**src/rtl/fetch_stage_if.sv**
```systemverilog
// ---------------------------------------------------------------------------
// fetch_stage_if
//
// Groups every non-clock/reset signal of the instruction-fetch stage into one
// bundle.
//
// Signal summary:
//   stall          : hazard unit asks fetch to hold PC and IF/ID this cycle
//   branch_taken   : decode resolved a taken branch this cycle
//   branch_target  : redirect address (bit 0 ignored)
//   imem_addr      : instruction-memory address (always equals pc)
//   imem_data      : instruction word at imem_addr, returned the same cycle
//   pc             : current program counter
//   if_id_instr    : registered instruction handed to decode
//   if_id_pc_plus2 : registered PC+2 of that instruction
//   if_id_valid    : IF/ID holds a real instruction (0 = bubble)
//   fetch_halted   : fetch stage is frozen after fetching HLT
//
// Modports:
//   master : the fetch stage itself
//   slave  : its environment (hazard unit, decode, instruction memory)
// ---------------------------------------------------------------------------
interface fetch_stage_if;
  logic        stall;
  logic        branch_taken;
  logic [15:0] branch_target;
  logic [15:0] imem_addr;
  logic [15:0] imem_data;
  logic [15:0] pc;
  logic [15:0] if_id_instr;
  logic [15:0] if_id_pc_plus2;
  logic        if_id_valid;
  logic        fetch_halted;

  modport master (
    input  stall, branch_taken, branch_target, imem_data,
    output imem_addr, pc, if_id_instr, if_id_pc_plus2, if_id_valid,
           fetch_halted
  );

  modport slave (
    output stall, branch_taken, branch_target, imem_data,
    input  imem_addr, pc, if_id_instr, if_id_pc_plus2, if_id_valid,
           fetch_halted
  );
endinterface

```
**src/rtl/fetch_stage.sv**
```systemverilog
// ---------------------------------------------------------------------------
// fetch_stage
//
// Instruction-fetch stage of the 16-bit pipelined CPU. Owns the program
// counter, presents it to instruction memory, and registers the returned
// word together with its PC+2 into the IF/ID pipeline register. Handles
// stall and branch-redirect requests and freezes after fetching HLT until a
// taken branch releases it.
//
// Ports:
//   clk   : system clock, all state changes on the rising edge
//   rst_n : asynchronous active-low reset
//   bus   : fetch_stage_if.master (stall/branch inputs, imem bus, IF/ID
//           outputs, pc and fetch_halted status)
//
// Parameters:
//   RESET_PC   : PC value loaded on reset
//   NOP_INSTR  : instruction word written into IF/ID for bubbles
//   HLT_OPCODE : instr[15:12] value that identifies HLT
// ---------------------------------------------------------------------------
module fetch_stage #(
  parameter logic [15:0] RESET_PC   = 16'h0000,
  parameter logic [15:0] NOP_INSTR  = 16'h0000,
  parameter logic [3:0]  HLT_OPCODE = 4'hF
) (
  input logic           clk,
  input logic           rst_n,
  fetch_stage_if.master bus
);

  localparam logic [0:0] RUN  = 1'b0;
  localparam logic [0:0] HALT = 1'b1;

  logic [0:0]  state_q, state_d;
  logic [15:0] pc_q, pc_d;
  logic [15:0] instr_q, instr_d;
  logic [15:0] pc_plus2_q, pc_plus2_d;
  logic        valid_q, valid_d;

  logic [15:0] pc_plus2;
  logic        is_hlt;

  // Bit 0 of the branch target is deliberately dropped to keep pc halfword
  // aligned; this sink keeps that intent visible.
  logic unused_target_lsb;
  assign unused_target_lsb = bus.branch_target[0];

  // Wraps naturally at 16 bits (16'hFFFE + 2 = 16'h0000).
  assign pc_plus2 = pc_q + 16'd2;
  assign is_hlt   = (state_q == RUN) && (bus.imem_data[15:12] == HLT_OPCODE);

  // Next-state selection. The priority order matters: a taken branch must
  // flush the wrong-path word and leave HALT even when stall is raised in
  // the same cycle; stall then freezes everything, including a HALT bubble.
  always_comb begin
    state_d    = state_q;
    pc_d       = pc_q;
    instr_d    = instr_q;
    pc_plus2_d = pc_plus2_q;
    valid_d    = valid_q;

    if (bus.branch_taken) begin
      pc_d       = {bus.branch_target[15:1], 1'b0};
      instr_d    = NOP_INSTR;
      pc_plus2_d = 16'h0000;
      valid_d    = 1'b0;
      state_d    = RUN;
    end else if (bus.stall) begin
      // hold everything
    end else if (state_q == HALT) begin
      instr_d    = NOP_INSTR;
      pc_plus2_d = 16'h0000;
      valid_d    = 1'b0;
    end else if (is_hlt) begin
      // HLT itself goes to decode, but pc stays on the HLT address.
      instr_d    = bus.imem_data;
      pc_plus2_d = pc_plus2;
      valid_d    = 1'b1;
      state_d    = HALT;
    end else begin
      pc_d       = pc_plus2;
      instr_d    = bus.imem_data;
      pc_plus2_d = pc_plus2;
      valid_d    = 1'b1;
    end
  end

  always_ff @(posedge clk or negedge rst_n) begin
    if (!rst_n) begin
      state_q    <= RUN;
      pc_q       <= {RESET_PC[15:1], 1'b0};
      instr_q    <= NOP_INSTR;
      pc_plus2_q <= 16'h0000;
      valid_q    <= 1'b0;
    end else begin
      state_q    <= state_d;
      pc_q       <= pc_d;
      instr_q    <= instr_d;
      pc_plus2_q <= pc_plus2_d;
      valid_q    <= valid_d;
    end
  end

  assign bus.imem_addr      = pc_q;
  assign bus.pc             = pc_q;
  assign bus.if_id_instr    = instr_q;
  assign bus.if_id_pc_plus2 = pc_plus2_q;
  assign bus.if_id_valid    = valid_q;
  assign bus.fetch_halted   = (state_q == HALT);

endmodule

```
**src/flat_wrapper.sv**
```systemverilog
// flat-port wrapper written by rule: the top's interface ports become plain ports
module fetch_stage_flat 
#(
  parameter logic [15:0] RESET_PC   = 16'h0000,
  parameter logic [15:0] NOP_INSTR  = 16'h0000,
  parameter logic [3:0]  HLT_OPCODE = 4'hF
)
  (clk, rst_n, bus_stall, bus_branch_taken, bus_branch_target, bus_imem_data, bus_imem_addr, bus_pc, bus_if_id_instr, bus_if_id_pc_plus2, bus_if_id_valid, bus_fetch_halted);
  fetch_stage_if bus_i ();
  input logic clk;
  input logic rst_n;
  input wire logic [$bits(bus_i.stall)-1:0] bus_stall;
  input wire logic [$bits(bus_i.branch_taken)-1:0] bus_branch_taken;
  input wire logic [$bits(bus_i.branch_target)-1:0] bus_branch_target;
  input wire logic [$bits(bus_i.imem_data)-1:0] bus_imem_data;
  output wire logic [$bits(bus_i.imem_addr)-1:0] bus_imem_addr;
  output wire logic [$bits(bus_i.pc)-1:0] bus_pc;
  output wire logic [$bits(bus_i.if_id_instr)-1:0] bus_if_id_instr;
  output wire logic [$bits(bus_i.if_id_pc_plus2)-1:0] bus_if_id_pc_plus2;
  output wire logic [$bits(bus_i.if_id_valid)-1:0] bus_if_id_valid;
  output wire logic [$bits(bus_i.fetch_halted)-1:0] bus_fetch_halted;
  assign bus_i.stall = bus_stall;
  assign bus_i.branch_taken = bus_branch_taken;
  assign bus_i.branch_target = bus_branch_target;
  assign bus_i.imem_data = bus_imem_data;
  assign bus_imem_addr = bus_i.imem_addr;
  assign bus_pc = bus_i.pc;
  assign bus_if_id_instr = bus_i.if_id_instr;
  assign bus_if_id_pc_plus2 = bus_i.if_id_pc_plus2;
  assign bus_if_id_valid = bus_i.if_id_valid;
  assign bus_fetch_halted = bus_i.fetch_halted;
  fetch_stage #(.RESET_PC(RESET_PC), .NOP_INSTR(NOP_INSTR), .HLT_OPCODE(HLT_OPCODE)) u_core (.clk(clk), .rst_n(rst_n), .bus(bus_i));
endmodule
```
**config.mk**
```make
export PLATFORM = asap7
export DESIGN_NAME = fetch_stage_flat
export DESIGN_NICKNAME = d
export VERILOG_FILES = /design/src/rtl/fetch_stage_if.sv /design/src/rtl/fetch_stage.sv /design/src/flat_wrapper.sv
export SDC_FILE = /design/constraint.sdc
export NUM_CORES = 1
export LEC_CHECK = 0
export BUFFER_PORTS_ARGS = -buffer_cell BUFx2_ASAP7_75t_R
export CAP_MARGIN = 20
export CORE_ASPECT_RATIO = 0.6
export CORE_UTILIZATION = 27
export CORNER = BC
export CTS_BUF_LIST = BUFx16f_ASAP7_75t_R
export DETAILED_ROUTE_END_ITERATION = 12
export PLACE_DENSITY_LB_ADDON = 0.25
export RECOVER_POWER = 100
export SLEW_MARGIN = 30
export SYNTH_ARGS = -nofsm -noshare
export SYNTH_HDL_FRONTEND = slang
export SYNTH_SLANG_ARGS = --single-unit
```
**constraint.sdc**
```tcl
# times in ps, capacitances in fF
create_clock -name clk -period 520 [get_ports clk]
set_input_delay 52 -clock clk [delete_from_list [all_inputs] [get_ports clk]]
set_output_delay 52 -clock clk [all_outputs]
set_load 0.5 [all_outputs]
```
# Word level (Yosys, flattened, before mapping)
# Cells that the tools add are included.
[classes]
reduce_logical = 2
eq_ne = 4
n_addsub = 1
mux = 17
n_bitwise = 1
[ops]
columns = ["cell", "n"]
rows = [
  ["$mux W16", 10],
  ["$add A16 B2 Y16 const B", 1],
  ["$mux W1", 7],
  ["$eq A4 B4 Y1 const B", 1],
  ["$ne A2 B2 Y1 const B", 2],
  ["$reduce_and A3 Y1", 1],
  ["$ne A2 B1 Y1 const B", 1],
  ["$logic_and A1 B1 Y1", 1],
  ["$not A1 Y1", 1],
]
[totals]
output_inout_bits = 66
ff_bits = 50
word_cells = 30

# Logic depth before layout (Yosys ltp)
# Gate-level depths: netlist of run 1.
[depth]
ltp_word = 6
ltp_mapped = 6
mapped_depth_nobuf = 4

# Least setup slack after synthesis of run 1
# Ideal clock, no wire load.
[synth_timing]
path_type = "input-to-reg"
from = "in bus_branch_taken"
to = "reg u_core.pc_q[13], in the netlist u_core.bus.imem_addr[13]"
t_arrival_ps = 180.5
setup_slack_ps = 324.7
path_stages = 6
cell_sequence = "BUFx3 > INVx1 > AND3x1 > BUFx3 > AND4x1 > AO211x2"
[synth_between]
elab_chain_cells = 2
[synth_rtl]
columns = ["element", "line_no", "text"]
rows = [
  ["start: declaration", "flat_wrapper.sv:13", "input wire logic [$bits(bus_i.branch_taken)-1:0] bus_branch_taken;"],
  ["$ne A2 B2 Y1 (no source line) or $ne A2 B1 Y1 (tied branches)", "--", ""],
  ["$reduce_and A3 Y1 (no source line)", "--", ""],
  ["end signal: assignment", "fetch_stage.sv:91", "pc_q <= {RESET_PC[15:1], 1'b0};"],
  ["end signal: assignment", "fetch_stage.sv:97", "pc_q <= pc_d;"],
  ["end: declaration", "fetch_stage.sv:35", "logic [15:0] pc_q, pc_d;"],
]
# Parallel ways exist; a longest one is shown, timed or not.
# A chain may end at the register's enable or synchronous reset.

# Final worst setup path of run 1
[layout_timing]
from = "in bus_branch_taken"
to = "reg u_core.pc_q[10], in the netlist u_core.bus.imem_addr[10]"
# Same word-level chain as after synthesis.

==> results.sh, run 1 <==
export IMPL_status="completed"
export IMPL_regArea_um2=18.2
export IMPL_worst_pin_slew_ps=168
export IMPL_slowest_delay_ps=77
export IMPL_reg2reg_depth=4
export IMPL_start_util_pct=28.0
export IMPL_cts_tree="done"
export IMPL_grtUsagem2_pct=16.2
export IMPL_finalCritPeriodShare_pct=60.4
export IMPL_dr_first_iter_drc_count=59
export IMPL_grt_start_max_net_pins=49
export IMPL_ios=102
export IMPL_setup_viol=0
export IMPL_path_cells="BUFx2, INVx1, AND3x1, BUFx2, AND5x1, AO221x2"
export IMPL_grt_pass1_wl_um=1460
export IMPL_slew_headroom_pct=47.6
export IMPL_fmax_mhz=3180
export IMPL_drt_vias_per_instance=6.83
export IMPL_yosysUniqueCellTypes=33
export IMPL_drc=0
export IMPL_skew_ps=2.59
export IMPL_power_density_nw_per_um2=7300
export IMPL_dieArea_um2=185
export IMPL_syn_avg_cell_area_um2=0.146
export IMPL_power_leakage_nw=19.9
export IMPL_synth_ff_latch_count=48
export IMPL_m3_usage_pct=9.37
export IMPL_io_buffers=97
export IMPL_fin_area_um2=46.2
export IMPL_gp_congestion=0.545
export IMPL_fin_crit_ps=314
export IMPL_critPathMaxFanout=28
export IMPL_start_kind="input pin"
export IMPL_areaGrowthSynthToFinish_pct=28.9
export IMPL_grt_ovfl_total=0
export IMPL_placed_cell_area_um2=44.5
export IMPL_clkTransAtPathRegs_ps=10
export IMPL_cts_buffer_depth=2
export IMPL_hold_violations=0
export IMPL_cap_viol_max_count=0
export IMPL_yosysSeqAreaShare_pct=50.7
export IMPL_fp_row_count=32
export IMPL_diodes=0
export IMPL_die_w_um=16.9
export IMPL_clockRootBuffer="BUFx16f"
export IMPL_num_fill_cells=655
export IMPL_dr_wl_m3_um=370
export IMPL_grt_pass1_vias=2739
export IMPL_drv_slew=0
export IMPL_post_cts_setup_buffer_count=0
export IMPL_cpMaxStageDelayCell="AND3x1"
export IMPL_first_pass_iters=4
export IMPL_syn_area_um2=35.9
export IMPL_nets=402
export IMPL_required_ps=538
export IMPL_min_path_type="in2reg"
export IMPL_crit_type="in2reg"
export IMPL_numCtsBuffers=5
export IMPL_synthCells=245
export IMPL_ys_warn_count=1
export IMPL_rsz0062_at_grt="no"
export IMPL_wl_per_cell_um=2.24
export IMPL_drive_gt1_share_pct=35.0
export IMPL_dieHeight_um=10.9
export IMPL_postCtsHoldBufs=0
export IMPL_cts_repair_resized=0
export IMPL_crit_arrival_ps=332
export IMPL_dr_wl_m4_um=124
export IMPL_cts_num_sinks=48
export IMPL_grt_m4_usage_pct=3.90
export IMPL_dp_hpwl_um=697
export IMPL_core_area_um2=128
export IMPL_vias=2939
export IMPL_detail_route_antenna_nets=0
export IMPL_cts_htree_levels=2
export IMPL_whs_path_depth=2
export IMPL_m2Wirelength_um=424
export IMPL_insertion_delay_ps=32
export IMPL_busiest_layer="M2"
export IMPL_cpMostUsedCell="BUFx2"
export IMPL_ir_drop_uv=2170
export IMPL_fin_setup_tns_ps=0
export IMPL_cp_end_kind="flip-flop"
export IMPL_grt_usage_pct=6.29
export IMPL_totalWireLength_um=963
export IMPL_multi_input_area_um2=12.8
[logic make-up after synthesis]
logic type,count (synthesis),share of synthesized area (%)
compound gates,57,20.3
xor+xnor,5,2.23
buf+inv,86,13.4
flops,48,50.7
other cells,2,0.244
simple gates,47,13.0
[power breakdown]
part           leakage, nW  internal [W]  switching [W]
clock                 1.68     0.0000887      0.0000542
sequential            5.20      0.000111     0.00000917
combinational         13.0     0.0000375      0.0000372
[placed cells by master (no fill, tap or decap), drive strengths merged, types with 3 or more instances in the layout]
master	Yosys	final
AND2	7	7
AND4	7	7
AO21	5	5
AO221	8	8
AO222	3	3
AO32	34	34
BUF	33	103
DFFASRHQN	48	48
INV	53	55
NAND2	6	6
NOR3	3	3
OR3	8	8
OR4	7	7
TIEHI	1	48
TIELO	1	3
XNOR2	4	4
[routing by layer]
layer | part of all wire, % | up-vias
M7 | 0 | -
M6 | 0 | 0
M5 | 4.6 | 2
M4 | 13 | 55
M3 | 38 | 221
M2 | 44 | 1621
M1 | - | 1040
[registers in the layout, indices dropped and copies added, names as in the netlist]
register	count
u_core.bus.if_id_pc_plus2	15
u_core.bus.if_id_instr	16
u_core.bus.imem_addr	15
u_core.bus.if_id_valid	1
u_core.bus.fetch_halted	1
[cell usage after synthesis]
cell type / number / area (um^2)
AND2x2: 7 / 0.612
OR3x1: 6 / 0.525
TIELOx1: 1 / 0.0437
AND4x1: 7 / 0.714
OR2x2: 2 / 0.175
OR3x4: 1 / 0.131
OR3x2: 1 / 0.102
NOR2x1: 2 / 0.175
AO21x1: 5 / 0.437
BUFx6f: 1 / 0.146
AND5x1: 1 / 0.117
XOR2x2: 1 / 0.160
OAI22x1: 1 / 0.146
AO211x2: 1 / 0.233
OR5x1: 2 / 0.233
DFFASRHQNx1: 48 / 18.2
NOR3x1: 3 / 0.481
AO32x1: 34 / 3.97
AO221x1: 7 / 1.02
OAI21x1: 1 / 0.117
OA21x2: 1 / 0.102
BUFx3: 2 / 0.175
NAND2x1: 6 / 0.525
TIEHIx1: 1 / 0.0437
AND3x1: 2 / 0.175
AOI21x1: 1 / 0.117
OR4x1: 7 / 0.714
XNOR2x2: 4 / 0.642
INVx1: 53 / 2.32
AO221x2: 1 / 0.160
AO31x2: 2 / 0.467
AO222x2: 3 / 0.525
BUFx2: 30 / 2.19
[area by class of cell]
class                   instances  share of cell area, %
flip-flops and latches         48                   39.4
multi-input cells             109                   27.6
repair buffers                 98                   15.5
inverters                      53                   5.01
tie cells                      51                   4.82
well taps                      64                   4.04
clock buffers                   5                   3.47
clock inverters                 2                  0.221
[worst paths after layout]
path,from,to,slack (ps)
worst max-delay path,bus_branch_taken,u_core.bus.imem_addr[10],206
worst min-delay path,bus_imem_data[10],u_core.bus.if_id_instr[10],31
worst max register to register,u_core.bus.imem_addr[1],u_core.bus.imem_addr[15],290
worst min register to register,u_core.bus.if_id_pc_plus2[5],u_core.bus.if_id_pc_plus2[5],46
max in group asynchronous,rst_n,u_core.bus.if_id_instr[9],437
min in group asynchronous,rst_n,u_core.bus.if_id_pc_plus2[5],49
[critical path, delay by kind of cell]
family / cells / cell delay [ps]
buf+inv: 3 / 138
simple gates: 2 / 111
compound gates: 1 / 17
[metrics by stage]
| step | cells | utilization, % | hold slack (ps) | setup slack, ps | power [W] |
|---|---|---|---|---|---|
| finish | 430 | 36.0 | 31.3 | 206 | 0.000338 |
| global route | 430 | 36.0 | 30.2 | 194 | 0.000350 |
| CTS | 430 | 36.0 | 29.8 | 212 | 0.000341 |
| detailed placement | 423 | 34.7 | 46.4 | 179 | 0.000197 |
| global placement | 423 | 34.7 | 46.3 | 181 | 0.000197 |
| floorplan | 294 | - | 35.1 | 325 | 0.000171 |
Note: power is estimated with default switching activity, not from simulation.
==> run 2, diff against run 1 <==
==> constraint.sdc (replaced) <==
# times in ps, capacitances in fF
create_clock -name clk -period 324 [get_ports clk]
set_input_delay 32.4 -clock clk [delete_from_list [all_inputs] [get_ports clk]]
set_output_delay 32.4 -clock clk [all_outputs]
set_load 0.5 [all_outputs]
==> results.sh, run 2 (same netlist as run 1, synthesis figures left out) <==
export IMPL_diodes=0
export IMPL_ir_drop_uv=3260
export IMPL_fin_area_um2=46.4
export IMPL_cpMostUsedCell="OR5x1"
export IMPL_dieArea_um2=185
export IMPL_dr_first_iter_drc_count=74
export IMPL_min_path_type="in2reg"
export IMPL_slowest_delay_ps=66
export IMPL_start_util_pct=28.0
export IMPL_pwr_share_seq_pct=35.5
export IMPL_postCtsHoldBufs=0
export IMPL_cts_num_sinks=48
export IMPL_largest_reg_flops=16
export IMPL_placed_cell_area_um2=44.7
export IMPL_die_w_um=16.9
export IMPL_grt_start_max_net_pins=49
export IMPL_grt_pass1_wl_um=1440
export IMPL_hold_violations=0
export IMPL_r2r_slack_ps=96
export IMPL_fmax_mhz=4390
export IMPL_skew_ps=1.57
export IMPL_post_cts_setup_buffer_count=0
export IMPL_vias=2930
export IMPL_path_cells="OR5x1, OR3x1, OR5x1, AO31x2"
export IMPL_critPathMaxFanout=12
export IMPL_rsz0062_at_grt="no"
export IMPL_ios=102
export IMPL_p_switching_w=0.000163
export IMPL_cts_repair_resized=0
export IMPL_insertion_delay_ps=31
export IMPL_drv_slew=0
export IMPL_cts_htree_levels=2
export IMPL_fp_row_count=32
export IMPL_grt_ovfl_total=0
export IMPL_drive_gt1_share_pct=35.2
export IMPL_detail_route_antenna_nets=0
export IMPL_cp_end_kind="flip-flop"
export IMPL_core_area_um2=128
export IMPL_critical_path_buf_inv_count=0
export IMPL_dieHeight_um=10.9
export IMPL_fin_crit_ps=228
export IMPL_final_cell_mix="BUFx2, INVx1, DFFASRHQNx1, TIEHIx1, AO32x1"
export IMPL_cap_viol_max_count=0
export IMPL_finalCritPeriodShare_pct=70.3
export IMPL_cpMaxStageDelayCell="OR5x1"
export IMPL_fin_setup_tns_ps=0
export IMPL_drt_vias_per_instance=6.77
export IMPL_setup_viol=0
export IMPL_final_common_cell="BUFx2"
export IMPL_worst_pin_slew_ps=176
export IMPL_crit_arrival_ps=255
export IMPL_power_density_nw_per_um2=11700
export IMPL_p_clk_share_pct=42.5
export IMPL_clockRootBuffer="BUFx16f"
export IMPL_cts_tree="done"
export IMPL_status="completed"
export IMPL_dp_hpwl_um=696
export IMPL_cp_top_family="simple AND/OR/NAND/NOR gates"
export IMPL_grt_pass1_vias=2771
export IMPL_clkTransAtPathRegs_ps=10
export IMPL_power_leakage_nw=20.0
export IMPL_numCtsBuffers=5
export IMPL_cellInternalPower_w=0.000381
export IMPL_grt_usage_pct=6.21
export IMPL_cts_buffer_depth=2
export IMPL_first_pass_iters=4
export IMPL_drc=0
export IMPL_start_kind="flip-flop"
export IMPL_num_fill_cells=663
export IMPL_nets=404
export IMPL_combPwrFrac_pct=22.1
export IMPL_gp_congestion=0.544
export IMPL_p_sw_share_pct=29.9
export IMPL_crit_type="reg2reg"
export IMPL_required_ps=351
export IMPL_areaGrowthSynthToFinish_pct=29.4
export IMPL_wl_per_cell_um=2.20
export IMPL_totalWireLength_um=953
export IMPL_io_buffers=97
export IMPL_slew_headroom_pct=45.1
==> run 2: through the flow <==
step | std cells | power (W) | setup WS [ps] | utilization [%] | hold WS [ps]
after CTS | 433 | 0.000548 | 97.9 | 36.2 | 10.2
final | 433 | 0.000544 | 96.4 | 36.2 | 11.1
after global placement | 425 | 0.000316 | 101 | 34.9 | 46.1
after detailed placement | 425 | 0.000317 | 101 | 34.9 | 46.3
after global routing | 433 | 0.000561 | 91.9 | 36.2 | 9.93
after floorplan | 294 | 0.000274 | 134 | - | 15.5
==> run 2: power groups by stage <==
stage / Clock (W) / Sequential (W) / Combinational (W)
floorplan: 0 / 0.000193 / 0.0000807
global placement: 0 / 0.000196 / 0.000121
detailed placement: 0 / 0.000196 / 0.000121
CTS: 0.000233 / 0.000193 / 0.000122
global route: 0.000239 / 0.000194 / 0.000128
finish: 0.000231 / 0.000193 / 0.000120
==> run 2: area by class of cell <==
cell class,instances,area [um^2],area share (%)
sequential,48,18.2,39.2
multi-input combinational,109,12.8,27.5
timing repair buffer,100,7.29,15.7
inverter,53,2.32,4.99
tie,51,2.23,4.81
tap,64,1.87,4.02
clock buffer,5,1.60,3.45
clock inverter,3,0.146,0.314
==> run 2: worst paths after layout <==
kind,from,endpoint,depth (start not counted)
max,u_core.bus.imem_addr[1],u_core.bus.imem_addr[15],4
min,bus_imem_data[5],u_core.bus.if_id_instr[5],2
max reg2reg,u_core.bus.imem_addr[1],u_core.bus.imem_addr[15],4
min reg2reg,u_core.bus.if_id_pc_plus2[4],u_core.bus.if_id_pc_plus2[4],2
max in group asynchronous,rst_n,u_core.bus.imem_addr[12],1
min in group asynchronous,rst_n,u_core.bus.if_id_pc_plus2[4],1
==> run 2: per-layer routing <==
| metal | wire (um) | global-route usage, % | vias up |
|---|---|---|---|
| M7 | 0 | 0 | - |
| M6 | 0 | 0 | 0 |
| M5 | 36 | 1.66 | 0 |
| M4 | 121 | 3.69 | 50 |
| M3 | 380 | 9.85 | 210 |
| M2 | 414 | 15.7 | 1625 |
| M1 | - | - | 1045 |
==> run 3, diff against run 2 <==
==> constraint.sdc (replaced) <==
# times in ps, capacitances in fF
create_clock -name clk -period 230 [get_ports clk]
set_input_delay 23 -clock clk [delete_from_list [all_inputs] [get_ports clk]]
set_output_delay 23 -clock clk [all_outputs]
set_load 0.5 [all_outputs]
==> results.sh, run 3 (same netlist as run 1, synthesis figures left out) <==
export IMPL_cts_repair_resized=0
export IMPL_slowest_delay_ps=62
export IMPL_cts_tree="done"
export IMPL_ios=102
export IMPL_cts_buffer_depth=2
export IMPL_fin_setup_tns_ps=0
export IMPL_totalWireLength_um=964
export IMPL_crit_arrival_ps=238
export IMPL_cpMostUsedCell="OR5x1"
export IMPL_ir_drop_uv=5750
export IMPL_insertion_delay_ps=32
export IMPL_die_w_um=16.9
export IMPL_hold_violations=0
export IMPL_grt_usage_pct=6.25
export IMPL_clkTransAtPathRegs_ps=10
export IMPL_drive_gt1_share_pct=36.1
export IMPL_dp_cells=430
export IMPL_power_density_nw_per_um2=16400
export IMPL_final_cell_mix="BUFx2, INVx1, DFFASRHQNx1, TIEHIx1, AO32x1"
export IMPL_status="completed"
export IMPL_drc=0
export IMPL_gp_congestion=0.543
export IMPL_final_cells=438
export IMPL_drt_vias_per_instance=6.87
export IMPL_holdWs_ps=2.19
export IMPL_post_cts_setup_buffer_count=0
export IMPL_cap_viol_max_count=0
export IMPL_clockRootBuffer="BUFx16f"
export IMPL_final_common_cell="BUFx2"
export IMPL_nets=409
export IMPL_vias=3011
export IMPL_io_buffers=97
export IMPL_cp_end_kind="flip-flop"
export IMPL_areaGrowthSynthToFinish_pct=30.5
export IMPL_diodes=0
export IMPL_rsz0062_at_grt="no"
export IMPL_min_to="u_core.bus.if_id_instr[6]"
export IMPL_grt_pass1_vias=2754
export IMPL_grt_start_max_net_pins=49
export IMPL_start_util_pct=28.0
export IMPL_setup_viol=0
export IMPL_grt_pass1_wl_um=1460
export IMPL_cp_top_family="simple AND/OR/NAND/NOR gates"
export IMPL_final_util_pct=36.5
export IMPL_wl_per_cell_um=2.20
export IMPL_finalCritPeriodShare_pct=91.5
export IMPL_detail_route_antenna_nets=0
export IMPL_fmax_mhz=4750
export IMPL_drv_slew=0
export IMPL_dp_hpwl_um=709
export IMPL_cts_num_sinks=48
export IMPL_core_area_um2=128
export IMPL_dieHeight_um=10.9
export IMPL_hold_path_startpoint="bus_imem_data[6]"
export IMPL_cpMaxStageDelayCell="OR5x1"
export IMPL_critPathMaxFanout=11
export IMPL_slew_headroom_pct=46.1
export IMPL_crit_type="reg2reg"
export IMPL_skew_ps=2.22
export IMPL_first_pass_iters=3
export IMPL_numCtsBuffers=5
export IMPL_whs_path_depth=2
export IMPL_timing_rr_end="u_core.bus.imem_addr[15]"
export IMPL_worst_pin_slew_ps=173
export IMPL_timing_rr_start="u_core.bus.imem_addr[4]"
export IMPL_power_leakage_nw=20.4
export IMPL_path_cells="OR5x1, OR3x1, OR5x1, AO31x2"
export IMPL_min_path_type="in2reg"
export IMPL_fp_row_count=32
export IMPL_postCtsHoldBufs=0
export IMPL_critPathLaunch="u_core.bus.imem_addr[4]"
export IMPL_cts_htree_levels=2
export IMPL_fin_crit_ps=210
export IMPL_grt_ovfl_total=0
export IMPL_reg2reg_depth=4
export IMPL_critical_path_buf_inv_count=0
export IMPL_dr_first_iter_drc_count=77
export IMPL_largest_reg_flops=16
export IMPL_dieArea_um2=185
export IMPL_num_fill_cells=641
export IMPL_r2r_slack_ps=20
export IMPL_start_kind="flip-flop"
export IMPL_required_ps=257
-- run 3: changes by cell type in the layout (fill, tap and decap cells not counted) --
| cell | previous run | this run |
|---|---|---|
| BUFx2 | 100 | 102 |
| BUFx3 | 0 | 3 |
-- run 3: layout make-up --
class	instances	area (um^2)	share of cell area (%)
clock inverters	3	0.146	0.311
multi-input cells	109	12.8	27.3
tie cells	51	2.23	4.76
well taps	64	1.87	3.99
inverters	53	2.32	4.95
flip-flops and latches	48	18.2	38.9
clock buffers	5	1.60	3.42
repair buffers	105	7.70	16.4
-- run 3: report_power, final --
group	switching [W]	total (W)	internal [W]
combinational	0.0000875	0.000175	0.0000874
sequential	0.0000184	0.000269	0.000251
clock	0.000123	0.000324	0.000201
-- run 3: per-stage QoR --
step / area [um^2] / power, W / setup WS [ps]
after floorplan: 38.0 / 0.000386 / 39.8
after global placement: 45.2 / 0.000450 / 23.9
after detailed placement: 45.2 / 0.000450 / 22.6
after CTS: 46.9 / 0.000776 / 21.2
after global routing: 46.8 / 0.000794 / 13.8
final: 46.8 / 0.000768 / 19.6
-- run 3: metal layers --
metal / part of all wire (%) / wire length, um / vias up / GRT usage (%)
M7: 0 / 0 / - / 0
M6: 0 / 0 / 0 / 0
M5: 3.1 / 30 / 0 / 1.44
M4: 13 / 124 / 49 / 3.73
M3: 40 / 385 / 211 / 10.1
M2: 44 / 423 / 1696 / 15.8
M1: - / - / 1055 / -
-- run 3: worst max path at each step --
stage | slack [ps] | depth (start not counted) | endpoint
after floorplan | 40 | 5 | u_core.bus.imem_addr[10]
after detailed placement | 23 | 4 | u_core.bus.imem_addr[8]
after global routing | 14 | 4 | u_core.bus.imem_addr[15]
after CTS | 21 | 4 | u_core.bus.imem_addr[15]
after global placement | 24 | 4 | u_core.bus.if_id_pc_plus2[8]
final | 20 | 4 | u_core.bus.imem_addr[15]
